**config.mk**
```make
export PLATFORM = asap7
export DESIGN_NAME = reg_write_arbiter
export DESIGN_NICKNAME = d
export VERILOG_FILES = /design/src/rtl/reg_write_arbiter.sv
export SDC_FILE = /design/constraint.sdc
export NUM_CORES = 1
export LEC_CHECK = 0
export BUFFER_PORTS_ARGS = -buffer_cell BUFx2_ASAP7_75t_R
export CAP_MARGIN = 20
export CORE_MARGIN = 2.5
export CORE_UTILIZATION = 40
export CORNER = TC
export CTS_BUF_LIST = BUFx16f_ASAP7_75t_R
export DETAILED_ROUTE_END_ITERATION = 8
export PLACE_DENSITY = 0.8
export SLEW_MARGIN = 10
export SYNTH_ARGS = -nofsm -noshare
export SYNTH_HDL_FRONTEND = slang
export SYNTH_SLANG_ARGS = --single-unit
```
**constraint.sdc**
```tcl
# times in ps, capacitances in fF
create_clock -name clock -period 510 [get_ports clock]
set_clock_uncertainty 20 [all_clocks]
set_input_delay 76.5 -clock clock [delete_from_list [all_inputs] [get_ports clock]]
set_output_delay 76.5 -clock clock [all_outputs]
set_load 2 [all_outputs]
```
**src/rtl/reg_write_arbiter.sv**
```systemverilog
// reg_write_arbiter: two-source register-file write port arbiter with aging and optional read bypass (REGARB_BYPASS_EN)
module reg_write_arbiter #(
  parameter int DATA_W   = 64,
  parameter int ADDR_W   = 5,
  parameter int MAX_WAIT = 4
) (
  input  logic              clock,
  input  logic              reset,
  input  logic              req0_valid,
  input  logic [ADDR_W-1:0] req0_rd,
  input  logic [DATA_W-1:0] req0_data,
  output logic              req0_gnt,
  input  logic              req1_valid,
  input  logic [ADDR_W-1:0] req1_rd,
  input  logic [DATA_W-1:0] req1_data,
  output logic              req1_gnt,
  output logic [ADDR_W-1:0] write_reg,
  output logic [DATA_W-1:0] write_data,
  output logic              regwrite,
  input  logic [ADDR_W-1:0] read_reg1,
  input  logic [ADDR_W-1:0] read_reg2,
  input  logic [DATA_W-1:0] ReadData1,
  input  logic [DATA_W-1:0] ReadData2,
  output logic [DATA_W-1:0] rdata1,
  output logic [DATA_W-1:0] rdata2
);
  localparam int CW = $clog2(MAX_WAIT + 1);
  logic [CW-1:0]     wait0_q, wait0_d;
  logic [ADDR_W-1:0] write_reg_q, write_reg_d;
  logic [DATA_W-1:0] write_data_q, write_data_d;
  logic              regwrite_q, regwrite_d;
  logic              force0;
  assign force0   = wait0_q == CW'(MAX_WAIT);
  assign req0_gnt = reset && req0_valid && (!req1_valid || force0);
  assign req1_gnt = reset && req1_valid && !req0_gnt;
  // next aging count and write command; writes to register 0 are consumed but never enabled
  always_comb begin
    wait0_d      = (req0_valid && !req0_gnt) ? (force0 ? wait0_q : wait0_q + 1'b1) : '0;
    write_reg_d  = req0_gnt ? req0_rd : req1_gnt ? req1_rd : write_reg_q;
    write_data_d = req0_gnt ? req0_data : req1_gnt ? req1_data : write_data_q;
    regwrite_d   = req0_gnt ? |req0_rd : req1_gnt ? |req1_rd : 1'b0;
  end
  // state registers with synchronous active-low reset
  always_ff @(posedge clock) begin
    if (!reset) begin
      wait0_q      <= '0;
      write_reg_q  <= '0;
      write_data_q <= '0;
      regwrite_q   <= 1'b0;
    end else begin
      wait0_q      <= wait0_d;
      write_reg_q  <= write_reg_d;
      write_data_q <= write_data_d;
      regwrite_q   <= regwrite_d;
    end
  end
  assign write_reg  = write_reg_q;
  assign write_data = write_data_q;
  assign regwrite   = regwrite_q;
`ifdef REGARB_BYPASS_EN
  assign rdata1 = (regwrite_q && write_reg_q != '0 && read_reg1 == write_reg_q) ? write_data_q : ReadData1;
  assign rdata2 = (regwrite_q && write_reg_q != '0 && read_reg2 == write_reg_q) ? write_data_q : ReadData2;
`else
  logic unused_read_idx;
  assign unused_read_idx = ^{read_reg1, read_reg2};
  assign rdata1 = ReadData1;
  assign rdata2 = ReadData2;
`endif
endmodule

```
Yosys cells after proc, flatten, opt, wreduce, memory -nomap -nowiden
Index checks and enable logic that the tools add are counted.
Storage, ports and cells
  word-level logic and storage cells: 24
  input port bits: 280
  register bits: 73
  output and inout port bits: 200
Cells by class
  multiplexer cells: 6
  add/sub/neg operators: 1
  reduce and logical (&&, ||, !) cells: 12
  eq/ne operators: 1
Operators by type and width (count)
  64-bit two-way mux: 2
  5-bit two-way mux: 2
  5-bit OR reduction: 2
  1-bit logical AND: 5
  3-bit by 1-bit adder with 3-bit output, second input constant: 1
  3-bit == test, second input constant: 1
  1-bit zero test: 2
  1-bit two-way mux: 2
  2-bit AND reduction: 1
  2-bit nonzero test: 1
  1-bit logical OR: 1

Longest topological paths before layout
Gate-level depths: netlist of the first run.
  word-level depth: 7
  depth in mapped cells: 7
  depth with buffers taken out: 4

Worst setup path before layout of the first run
OpenSTA, ideal clock, no wires.
  path kind: register to output
  from: reg wait0_q[1]
  to: out req1_gnt
  slack: 216.9 ps
  data required time: 413.5 ps
  buffers on the path: 1
  data arrival time: 196.6 ps
  cell stages (with the launch flop): 5
  cells stage by stage: DFFHQNx1 -> INVx1 -> OR3x1 -> BUFx2 -> OA211x2
Between the ends
  word-level cells in the longest chain between the ends: 5
Ends and longest elaborated chain
  from (decl): line 28  | logic [CW-1:0] wait0_q, wait0_d;
  from (signal assigned): line 51  | wait0_q <= wait0_d;
  3-bit == test: line 33  | assign force0 = wait0_q == CW'(MAX_WAIT);
  1-bit logical OR: line 34  | assign req0_gnt = reset && req0_valid && (!req1_valid || force0);
  1-bit logical AND: line 34
  1-bit zero test: line 35  | assign req1_gnt = reset && req1_valid && !req0_gnt;
  1-bit logical AND: line 35
  to (decl): line 16  | output logic req1_gnt,
No other way between the ends.

Worst setup path in the final report of the first run
  from: in reset
  to: out req1_gnt
Between the ends
  word-level cells in the longest chain between the ends: 4
  elaborated cells between the ends (all ways): 5
  those cells by class: reduce/logical (5)
Ends and longest elaborated chain
  from (decl): line 8  | input logic reset,
  1-bit logical AND (2 in a row): line 34
  1-bit zero test: line 35
  1-bit logical AND (*): line 35
Mark *: on every way between the ends. The rest lies on a longest branch, timed or not.

==> metrics.md, run 1 <==
| Metric | Value |
|---|---|
| Max Fanout on Critical Path | 71 |
| Max-Cap Viols | 0 |
| Largest delay share family, worst path | buffers and inverters |
| Setup CP Type | in -> out |
| Number of cell rows | 50 |
| CP max stage cell | OA211x2 |
| Startpoint Class | primary input |
| Max Clk Rate | 2760 MHz |
| I/O Buffers | 213 |
| Sum of negative setup slack | 0 ps |
| Count of final hold-check violations | 0 |
| GRT Util Overall | 7.56% |
| Io pins | 480 |
| Clock Tree Root | BUFx16f |
| Ant diodes | 0 |
| M2 Wirelength | 711 um |
| Layout cell share with drive strength beyond 1 | 61.0% |
| Crit-path most repeated cell | BUFx2 |
| Total Power | 520 uW |
| Routed Antenna Nets | 0 |
| Final setup fails | 0 |
| R2R cell count | 5 |
| Critical Path AT | 266 ps |
| Post-Syn Area | 75.8 um2 |
| HPWL Detailed | 1.67 mm |
| Via density | 7.84 |
| Die H | 18.8 um |
| Setup crit end kind | output port |
| Syn. warnings | 1 |
| Slew @ Worst Pin | 227 ps |
| Post-Route WL | 2.33 mm |
| Syn avg cell area | 0.108 um2 |
| Post-Synthesis Cells | 699 |
| Worst path bufs/invs | 3 |
| Peak supply drop | 2470 uV |
| CTS tree | done |
| Final slew viol count | 0 |
| DR WL/cell | 2.75 um |
| Die ar. | 352 um2 |
| Post-CTS Setup Bufs | 0 |
| Max reg flops | 64 |
| Iter 0 DRT Violations | 124 |
| First-pass DRT Iterations | 4 |
| Hold path depth | 2 |
| Slew headroom | 29.1% |
| Seq/Total Area, Yosys | 28.1% |
| CP max stage delay | 80 ps |
| Outcome | completed |
| Clock Pin Slew Worst Setup and Hold Paths | 11 ps |
| Drt drc | 0 |
| Total core area | 185 um2 |
| Starting Density | 40.9% |
| CP cell instances | BUFx2 > BUFx3 > OA211x2 > BUFx2 |
| Largest net degree at the start of global routing | 98 |
| Max Root-Sink Buffers | 2 |
| Pwr/cell area | 6130 nW/um2 |
| Area growth syn-to-layout | 11.8% |
| Most frequent cells in the layout | BUFx2 (213), OA21x2 (210), INVx1 (73), DFFHQNx1 (73), AO21x1 (70) |
| M3 WL | 866 um |
| Netlist cell types | 18 |
| Fin cells | 849 |
| #FFs+latches synth | 73 |
| # nets final | 1024 |
| Die width | 18.8 um |
| First-pass GRT wire length | 3.33 mm |
| DR WL M4 | 501 um |
| Vias in the first global route | 5964 |
| Global placement routability congestion | 0.533 |
| Worst-Skew Late Latency | 48 ps |
| Lkg Pwr | 77.2 nW |
| Most common library cell in the layout ignoring fill and taps | BUFx2 |
| Post-CTS sizing | 0 |
| CP required | 414 ps |
| Fin Hold WS | 39.7 ps |
| Min-delay worst type | in -> reg |
| Hold_buf cts | 0 |
| Synthesized Nets | 979 |
| Post-layout minimum cycle time | 362 ps |
| Inst Count DP | 833 |
| CTS Buf Count | 9 |
| Period utilization | 71.1% |
| GR Overflow Total | 0 |
| Unrepaired setup endpoints after global routing | no |
| Via count | 6657 |
| Clock Sinks | 73 |
| Crit path depth | 4 |
| CTS H-tree lvls | 3 |
[through the flow]
stage          cell area (um2)  setup slack (ps)  utilization [%]
6_report                  84.7               148             45.7
3_3_place_gp              81.3               127             43.9
2_1_floorplan             75.8               217                -
3_5_place_dp              81.3               129             43.9
5_1_grt                   84.7               139             45.7
4_1_cts                   84.7               129             45.7
[worst reg2reg max path: cells and delay by family (launching register included)]
| family | cells | stage delay (ps) |
|---|---|---|
| AOI/OAI and AO/OA | 2 | 68 |
| buffers and inverters | 2 | 80 |
| DFF | 1 | 59 |
| and+or+nand+nor | 1 | 81 |
[Yosys cell counts]
cell type / instances / area [um2]
OA21x2: 210 / 21.4
BUFx2: 184 / 13.4
INVx1: 75 / 3.28
DFFHQNx1: 73 / 21.3
AO21x1: 70 / 6.12
AO32x1: 69 / 8.05
AND3x1: 3 / 0.262
BUFx6f: 3 / 0.437
OA211x2: 2 / 0.233
OR5x1: 2 / 0.233
AND2x2: 1 / 0.0875
AND2x4: 1 / 0.146
AND4x1: 1 / 0.102
AND4x2: 1 / 0.117
AO31x2: 1 / 0.233
OR2x2: 1 / 0.0875
OR3x1: 1 / 0.0875
XOR2x2: 1 / 0.160
[final timing paths]
path                                 start             end  slack (ps)
worst max-delay path                 reset        req1_gnt         148
worst min-delay path            req1_valid      wait0_q[0]          40
worst max register to register  wait0_q[2]  write_data[59]         191
worst min register to register  wait0_q[2]      wait0_q[0]          61
[kinds of logic after synthesis]
logic type	Yosys count	share of synthesized area (%)
XOR/XNOR	1	0.212
buffers and inverters	262	22.6
flip-flops	73	28.1
AND/OR/NAND/NOR	11	1.48
AO/OA/AOI/OAI	352	47.6
[layer usage]
layer	share of wire [%]	track usage, %	vias to the layer above
M3	37	12.0	601
M1	-	-	2435
M6	2.1	1.72	4
M5	8.8	3.58	84
M4	21	7.15	259
M7	0	0	-
M2	30	14.1	3274
[power breakdown]
| group | internal [mW] | total [mW] | switching (mW) |
|---|---|---|---|
| Sequential | 0.185 | 0.188 | 0.00305 |
| Combinational | 0.0723 | 0.128 | 0.0558 |
| Clock | 0.125 | 0.203 | 0.0782 |
| Total | 0.382 | 0.520 | 0.137 |
[area by class of cell]
type,instances,area (um2)
fillers,991,100
multi-input cells,364,37.4
flip-flops and latches,73,21.3
repair buffers,221,16.5
inverters,75,3.32
well taps,100,2.92
clock buffers,9,2.89
clock inverters,7,0.481
No activity file was read; power rests on OpenSTA's default activity.
==> run 2, diff against run 1 <==
- CORE_UTILIZATION: 40 -> 38
- PLACE_DENSITY: 0.8 -> 0.79
- clock period: 510 -> 300 ps (I/O delays scaled with it)
==> run 2 against run 1 <==
- worst hold slack worse by 19 ps
- flip-flop and latch count stayed put
- worst setup slack worse by 130 ps
- global-route usage is 0.39 points lower
- sequential share of layout area is 0.49 points lower
- via count is 0.95% higher
- final cell count is 1.8% higher
- largest power group unchanged
- non-clock buffer count is 13 higher
- cell area is 2.0% higher
- total power is 73% higher
- critical endpoint unchanged
- core utilization is 1.1 points lower
==> metrics.md, run 2 (synthesis results as in run 1) <==
| Metric | Value |
|---|---|
| Outcome | completed |
| Most common library cell in the layout ignoring fill and taps | BUFx2 |
| M2 usage | 14.3% (+0.16 points) |
| HPWL Detailed | 1.74 mm (+4.0%) |
| Clk pwr share | 40.0% (+0.8 points) |
| Clock Tree Root | BUFx16f |
| Min-delay worst type | in -> reg |
| Setup WS post-layout | 14.8 ps (-133 ps) |
| First-pass DRT Iterations | 4 (unchanged) |
| Io pins | 480 (unchanged) |
| Fin Hold WS | 20.7 ps (-19.0 ps) |
| Worst-Skew Late Latency | 47 ps (about the same) |
| CTS Buf Count | 9 (unchanged) |
| Post-Place Worst Slack | 28.5 ps (-100 ps) |
| Starting Density | 39.2% (-1.7 points) |
| Pwr/cell area | 10400 nW/um2 (+70%) |
| I/O Buffers | 213 (unchanged) |
| Routed Antenna Nets | 0 (unchanged) |
| Inst Count DP | 846 (+1.6%) |
| Clock Pin Slew Worst Setup and Hold Paths | 12 ps (about the same) |
| Global placement routability congestion | 0.528 (-0.92%) |
| Max Clk Rate | 3510 MHz |
| Clock Sinks | 73 (unchanged) |
| Max-Cap Viols | 0 (unchanged) |
| Max reg flops | 64 (unchanged) |
| R2R cell count | 5 (unchanged) |
| Comb pwr share | 24.5% (-0.2 points) |
| Most frequent cells in the layout | BUFx2 (213), OA21x2 (210), INVx1 (76) |
| Max Fanout on Critical Path | 4 (-94%) |
| Final slew viol count | 0 (unchanged) |
| Switching part of the total | 25.4% (-0.94 points) |
| Startpoint Class | flop |
| Period utilization | 95.1% |
| Total core area | 193 um2 (+4.4%) |
| Lkg Pwr | 79.9 nW (+3.5%) |
| Sum of negative setup slack | 0 ps (unchanged) |
| Via count | 6720 (+0.95%) |
| Area growth syn-to-layout | 14.0% |
| Setup CP Type | reg -> out |
| Max Root-Sink Buffers | 2 (unchanged) |
| GRT Util Overall | 7.18% (-0.39 points) |
| Unrepaired setup endpoints after global routing | no |
| Die width | 19.1 um (+1.9%) |
| Slew @ Worst Pin | 179 ps (-47.8 ps) |
| Psw | 229 uW (+67%) |
| CP required | 235 ps (-178 ps) |
| Final setup fails | 0 (unchanged) |
| Int Power | 672 uW (+76%) |
| First-pass GRT wire length | 3.30 mm (-0.93%) |
| Layout cell share with drive strength beyond 1 | 61.3% (+0.27 points) |
| Setup crit end kind | output port |
| Iter 0 DRT Violations | 129 (+4.0%) |
| Die H | 19.1 um (+1.9%) |
| Post-Route WL | 2.33 mm (about the same) |
| Hold path depth | 3 (+1) |
| CTS H-tree lvls | 3 (unchanged) |
| Post-layout minimum cycle time | 285 ps |
| Via density | 7.78 (-0.81%) |
| Slew headroom | 44.0% (+15 points) |
| Die ar. | 366 um2 (+3.8%) |
| # nets final | 1037 (+1.3%) |
| GR peak layer | M2 |
| Count of final hold-check violations | 0 (unchanged) |
| Peak supply drop | 3730 uV (+51%) |
| M4 GRT Util | 5.97% (-1.2 points) |
| DR WL/cell | 2.70 um (-1.8%) |
| Number of cell rows | 51 (+2.0%) |
| Critical Path AT | 220 ps (-46 ps) |
| Drt drc | 0 (unchanged) |
| M3 Use GR | 11.0% (-1.0 points) |
| GR Overflow Total | 0 (unchanged) |
| Fin cells | 864 (+1.8%) |
| Vias in the first global route | 5802 (-2.7%) |
| CTS tree | done |
| Ant diodes | 0 (unchanged) |
| Largest net degree at the start of global routing | 70 (-29%) |
| Sequential share of power | 35.4% (-0.8 points) |
run 2: layout make-up:
cell class              instances  area [um2]
clock inverters                 6       0.306
fillers                       999         107
multi-input cells             364        37.4
well taps                     102        2.97
repair buffers                234        17.9
clock buffers                  10        3.21
flip-flops and latches         73        21.3
inverters                      75        3.32
run 2: path summary, 6_finish.rpt:
check,startpoint,endpoint,slack (ps)
hold / removal,req0_data[61],write_data[61],21
setup reg to reg,wait0_q[1],regwrite,30
setup / recovery,wait0_q[1],req1_gnt,15
hold reg to reg,write_data[46],write_data[46],62
run 2: repair_timing:
item | 4_1_cts | 5_1_grt
endpoints found under the hold margin | 0 | 0
resized for setup | 0 | 0
setup buffers | 2 | 0
setup endpoints to repair | 1 | 0
hold buffers | 0 | 0
run 2: layer usage:
metal,share of wire [%],routed length [um]
M4,19,446
M7,0,0
M5,9.8,228
M3,35,826
M6,1.8,42
M2,34,789
run 2: per-stage QoR:
stage | area [um2] | util [%] | power, mW
after global routing | 86.4 | 44.7 | 0.928
after detailed placement | 82.7 | 42.8 | 0.547
after CTS | 86.4 | 44.7 | 0.907
after floorplan | 75.8 | - | 0.519
final | 86.4 | 44.7 | 0.901
after global placement | 82.7 | 42.8 | 0.545
run 2: power by group through the flow:
stage | Clock, mW | Combinational, mW | Sequential, mW
finish | 0.361 | 0.221 | 0.319
global route | 0.377 | 0.232 | 0.320
CTS | 0.366 | 0.222 | 0.319
detailed placement | 0 | 0.220 | 0.326
global placement | 0 | 0.219 | 0.326
floorplan | 0 | 0.193 | 0.326
run 2: worst max-delay path: stages (launching register included):
cell	delay, ps
DFFHQNx1	54
INVx1	16
OR3x1	41
OA211x2	36
BUFx2	24
==> run 3, diff against run 2 <==
- ABC_AREA: default -> 1
- CORE_UTILIZATION: 38 -> 37
==> run 3 against run 2 <==
- count of clock-buffer cells in the layout decreased by 1
- sequential share of layout area decreased by 0.96 points
- largest cell class unchanged
- final cell count increased by 5.3%
- routed wire length decreased by 6.6%
- global-route usage increased by 0.061 points
- synthesized area decreased by 7.0%
- total power increased by 4.5%
==> metrics.md, run 3 <==
| Metric | Value |
|---|---|
| Outcome | completed |
| Register Area | 21.3 um2 (unchanged) |
| Worst-Skew Late Latency | 48 ps (about the same) |
| Area contributors post-synth | DFFHQNx1 (30%), AOI21x1 (23%), BUFx2 (16%) |
| Worst Hold Launch | req0_rd[1] |
| Post-Route WL | 2.18 mm (-6.6%) |
| Starting Density | 38.1% (-1.1 points) |
| # nets final | 1085 (+4.6%) |
| First-pass DRT Iterations | 4 (unchanged) |
| Io pins | 480 (unchanged) |
| Pwr/cell area | 10500 nW/um2 (+0.48%) |
| Die ar. | 353 um2 (-3.3%) |
| Simple-gate portion of the synthesized area | 1.86% (+0.38 points) |
| Via count | 6051 (-10%) |
| CP cell instances | NAND2x1 > OA21x2 > OAI21x1 > INVx1 > BUFx2 |
| Largest family of logic cells by synthesized area | compound AO/OA/AOI/OAI gates |
| Max Root-Sink Buffers | 2 (unchanged) |
| Layout cell share with drive strength beyond 1 | 45.7% (-16 points) |
| Clk pwr share | 37.5% (-2.5 points) |
| Comb pwr share | 27.1% (+2.6 points) |
| I/O Buffers | 213 (unchanged) |
| Syn. warnings | 1 (unchanged) |
| Routed Antenna Nets | 0 (unchanged) |
| #FFs+latches synth | 73 (unchanged) |
| Setup crit end kind | output port |
| Area growth syn-to-layout | 27.5% |
| Count of final hold-check violations | 0 (unchanged) |
| Worst path bufs/invs | 2 (unchanged) |
| Setup CP Type | reg -> out |
| CTS tree | done |
| Asr flop ratio synth | 0% (unchanged) |
| Most frequent cells in the layout | BUFx2 (325), AOI21x1 (140), INVx1 (74) |
| Psw | 286 uW (+25%) |
| Total Power | 942 uW (+4.5%) |
| Post-layout minimum cycle time | 290 ps (+5.14 ps) |
| Iter 0 DRT Violations | 109 (-16%) |
| Seq/Total Area, Yosys | 30.2% (+2.1 points) |
| Slew headroom | 53.0% (+9.0 points) |
| Ant diodes | 0 (unchanged) |
| Slew @ Worst Pin | 150 ps (-28.7 ps) |
| Fraction of the mapped netlist area in adder cells | 0% (unchanged) |
| Share of the synthesized area in the top cell type | 30.2% (+1.9 points) |
| Post-Syn Area | 70.5 um2 (-7.0%) |
| Most common cell in the synthesized netlist | BUFx2 |
| Flop2flop setup slack | 16 ps (-14 ps) |
| Final slew viol count | 0 (unchanged) |
| Top FF cell, synth | DFFHQNx1 |
| Netlist cell types | 21 (+3) |
| Via density | 6.65 (-15%) |
| Fin Hold WS | 1.20 ps (-19.5 ps) |
| Global placement routability congestion | 0.523 (-0.89%) |
| Max reg flops | 64 (unchanged) |
| Die H | 18.8 um (-1.7%) |
| Most common library cell in the layout ignoring fill and taps | BUFx2 |
| Max Clk Rate | 3440 MHz (-1.8%) |
| WHS Endpoint | write_reg[1] |
| CP required | 235 ps (about the same) |
| Largest net degree at the start of global routing | 76 (+8.6%) |
| R2R cell count | 7 (+2) |
| Clock Pin Slew Worst Setup and Hold Paths | 13 ps (+2 ps) |
| Hold path depth | 3 (unchanged) |
| DR WL/cell | 2.40 um (-11%) |
| GR Overflow Total | 0 (unchanged) |
| GRT Util Overall | 7.24% (+0.061 points) |
| Critical Path AT | 225 ps (+5 ps) |
| Xor/xnor cell area share of the yosys netlist | 0% (-0.21 points) |
| Clock Tree Root | BUFx16f |
| R2R Path End | write_data[24] |
| Period utilization | 96.8% (+1.7 points) |
| Startpoint Class | flop |
| Peak supply drop | 4120 uV (+11%) |
| Largest area contributor in the netlist | DFFHQNx1 |
| Min-delay worst type | in -> reg |
| Post-Synthesis Cells | 619 (-11%) |
| Final setup fails | 0 (unchanged) |
| Number of cell rows | 50 (-2.0%) |
| Lkg Pwr | 73.0 nW (-8.6%) |
| Die width | 18.8 um (-1.7%) |
| CP max stage delay | 60 ps (+6 ps) |
| Largest delay share family, worst path | compound AO/OA/AOI/OAI gates |
| Sequential share of power | 35.5% (about the same) |
| Unrepaired setup endpoints after global routing | yes |
| Fillers | 874 (-13%) |
| Post-synth top cells | BUFx2 (156), AOI21x1 (140), INVx1 (75) |
| Int Power | 656 uW (-2.4%) |
| Vias in the first global route | 5771 (-0.53%) |
| Clock Sinks | 73 (unchanged) |
| HPWL Detailed | 1.65 mm (-5.0%) |
| FF-to-FF Start | wait0_q[1] |
| Compound-Gate Fraction of Synth Area | 43.9% (-3.7 points) |
| Drt drc | 0 (unchanged) |
| Total core area | 185 um2 (-4.2%) |
| First-pass GRT wire length | 3.19 mm (-3.3%) |
| Switching part of the total | 30.4% (+4.9 points) |
| CTS H-tree lvls | 3 (unchanged) |
| Synthesized Nets | 899 (-8.2%) |
| Multi-input logic area | 32.3 um2 (-14%) |
| Max Fanout on Critical Path | 4 (unchanged) |
| CTS Buf Count | 9 (unchanged) |
| CP max stage cell | DFFHQNx1 |
| Max-Cap Viols | 0 (unchanged) |
| Syn avg cell area | 0.114 um2 (+5.0%) |
[run 3: logic make-up after synthesis]
group / count (synthesis)
flip-flops: 73
buffers and inverters: 250
AO/OA/AOI/OAI: 283
AND/OR/NAND/NOR: 13
[run 3: cell type report]
class | count | area share, %
multi-input cells | 296 | 35.9
flip-flops and latches | 73 | 23.7
repair buffers | 349 | 29.6
clock inverters | 7 | 0.616
well taps | 100 | 3.24
inverters | 76 | 3.75
clock buffers | 9 | 3.21
[run 3: timing repair]
item,4_1_cts,5_1_grt
resized for setup,0,0
setup buffers,0,2
hold buffers,102,10
endpoints found under the setup margin,0,1
hold endpoints to repair,69,10
[run 3: layer usage]
layer,GRT usage (%),up-vias,wire length [um],share of wire (%)
M3,11.9,469,837,38
M5,3.58,100,220,10
M1,-,2273,-,-
M7,0,-,0,0
M4,5.97,250,408,19
M6,1.59,2,39,1.8
M2,13.8,2957,673,31
[run 3: worst min-delay path, delay by kind of cell]
kind,cells,cell delay [ps]
compound gates,2,21
buf+inv,1,17
[run 3: worst max path at each step]
stage	from	endpoint	slack (ps)	cells past startpoint
2_1_floorplan	wait0_q[0]	write_data[0]	55	6
5_1_grt	wait0_q[0]	req0_gnt	-1	4
6_report	wait0_q[1]	req1_gnt	10	5
3_5_place_dp	reset	write_data[49]	27	7
3_3_place_gp	reset	write_data[52]	29	7
4_1_cts	wait0_q[0]	req1_gnt	2	5
[run 3: power groups by stage]
stage / clock network [mW] / logic [mW] / registers [mW]
floorplan: 0 / 0.190 / 0.339
global placement: 0 / 0.224 / 0.340
detailed placement: 0 / 0.226 / 0.341
CTS: 0.357 / 0.253 / 0.334
global route: 0.369 / 0.269 / 0.335
finish: 0.353 / 0.255 / 0.334
[run 3: metrics by stage]
stage          setup TNS (ps)  utilization [%]  instances  cell area [um2]  setup slack, ps
3_5_place_dp                0             42.2        780             78.1             27.0
4_1_cts                     0             48.1        898             89.0             2.40
5_1_grt                -0.971             48.5        910             89.9           -0.971
6_report                    0             48.5        910             89.9             9.68
2_1_floorplan               0                -        619             70.5             55.3
3_3_place_gp                0             42.2        780             78.1             28.9
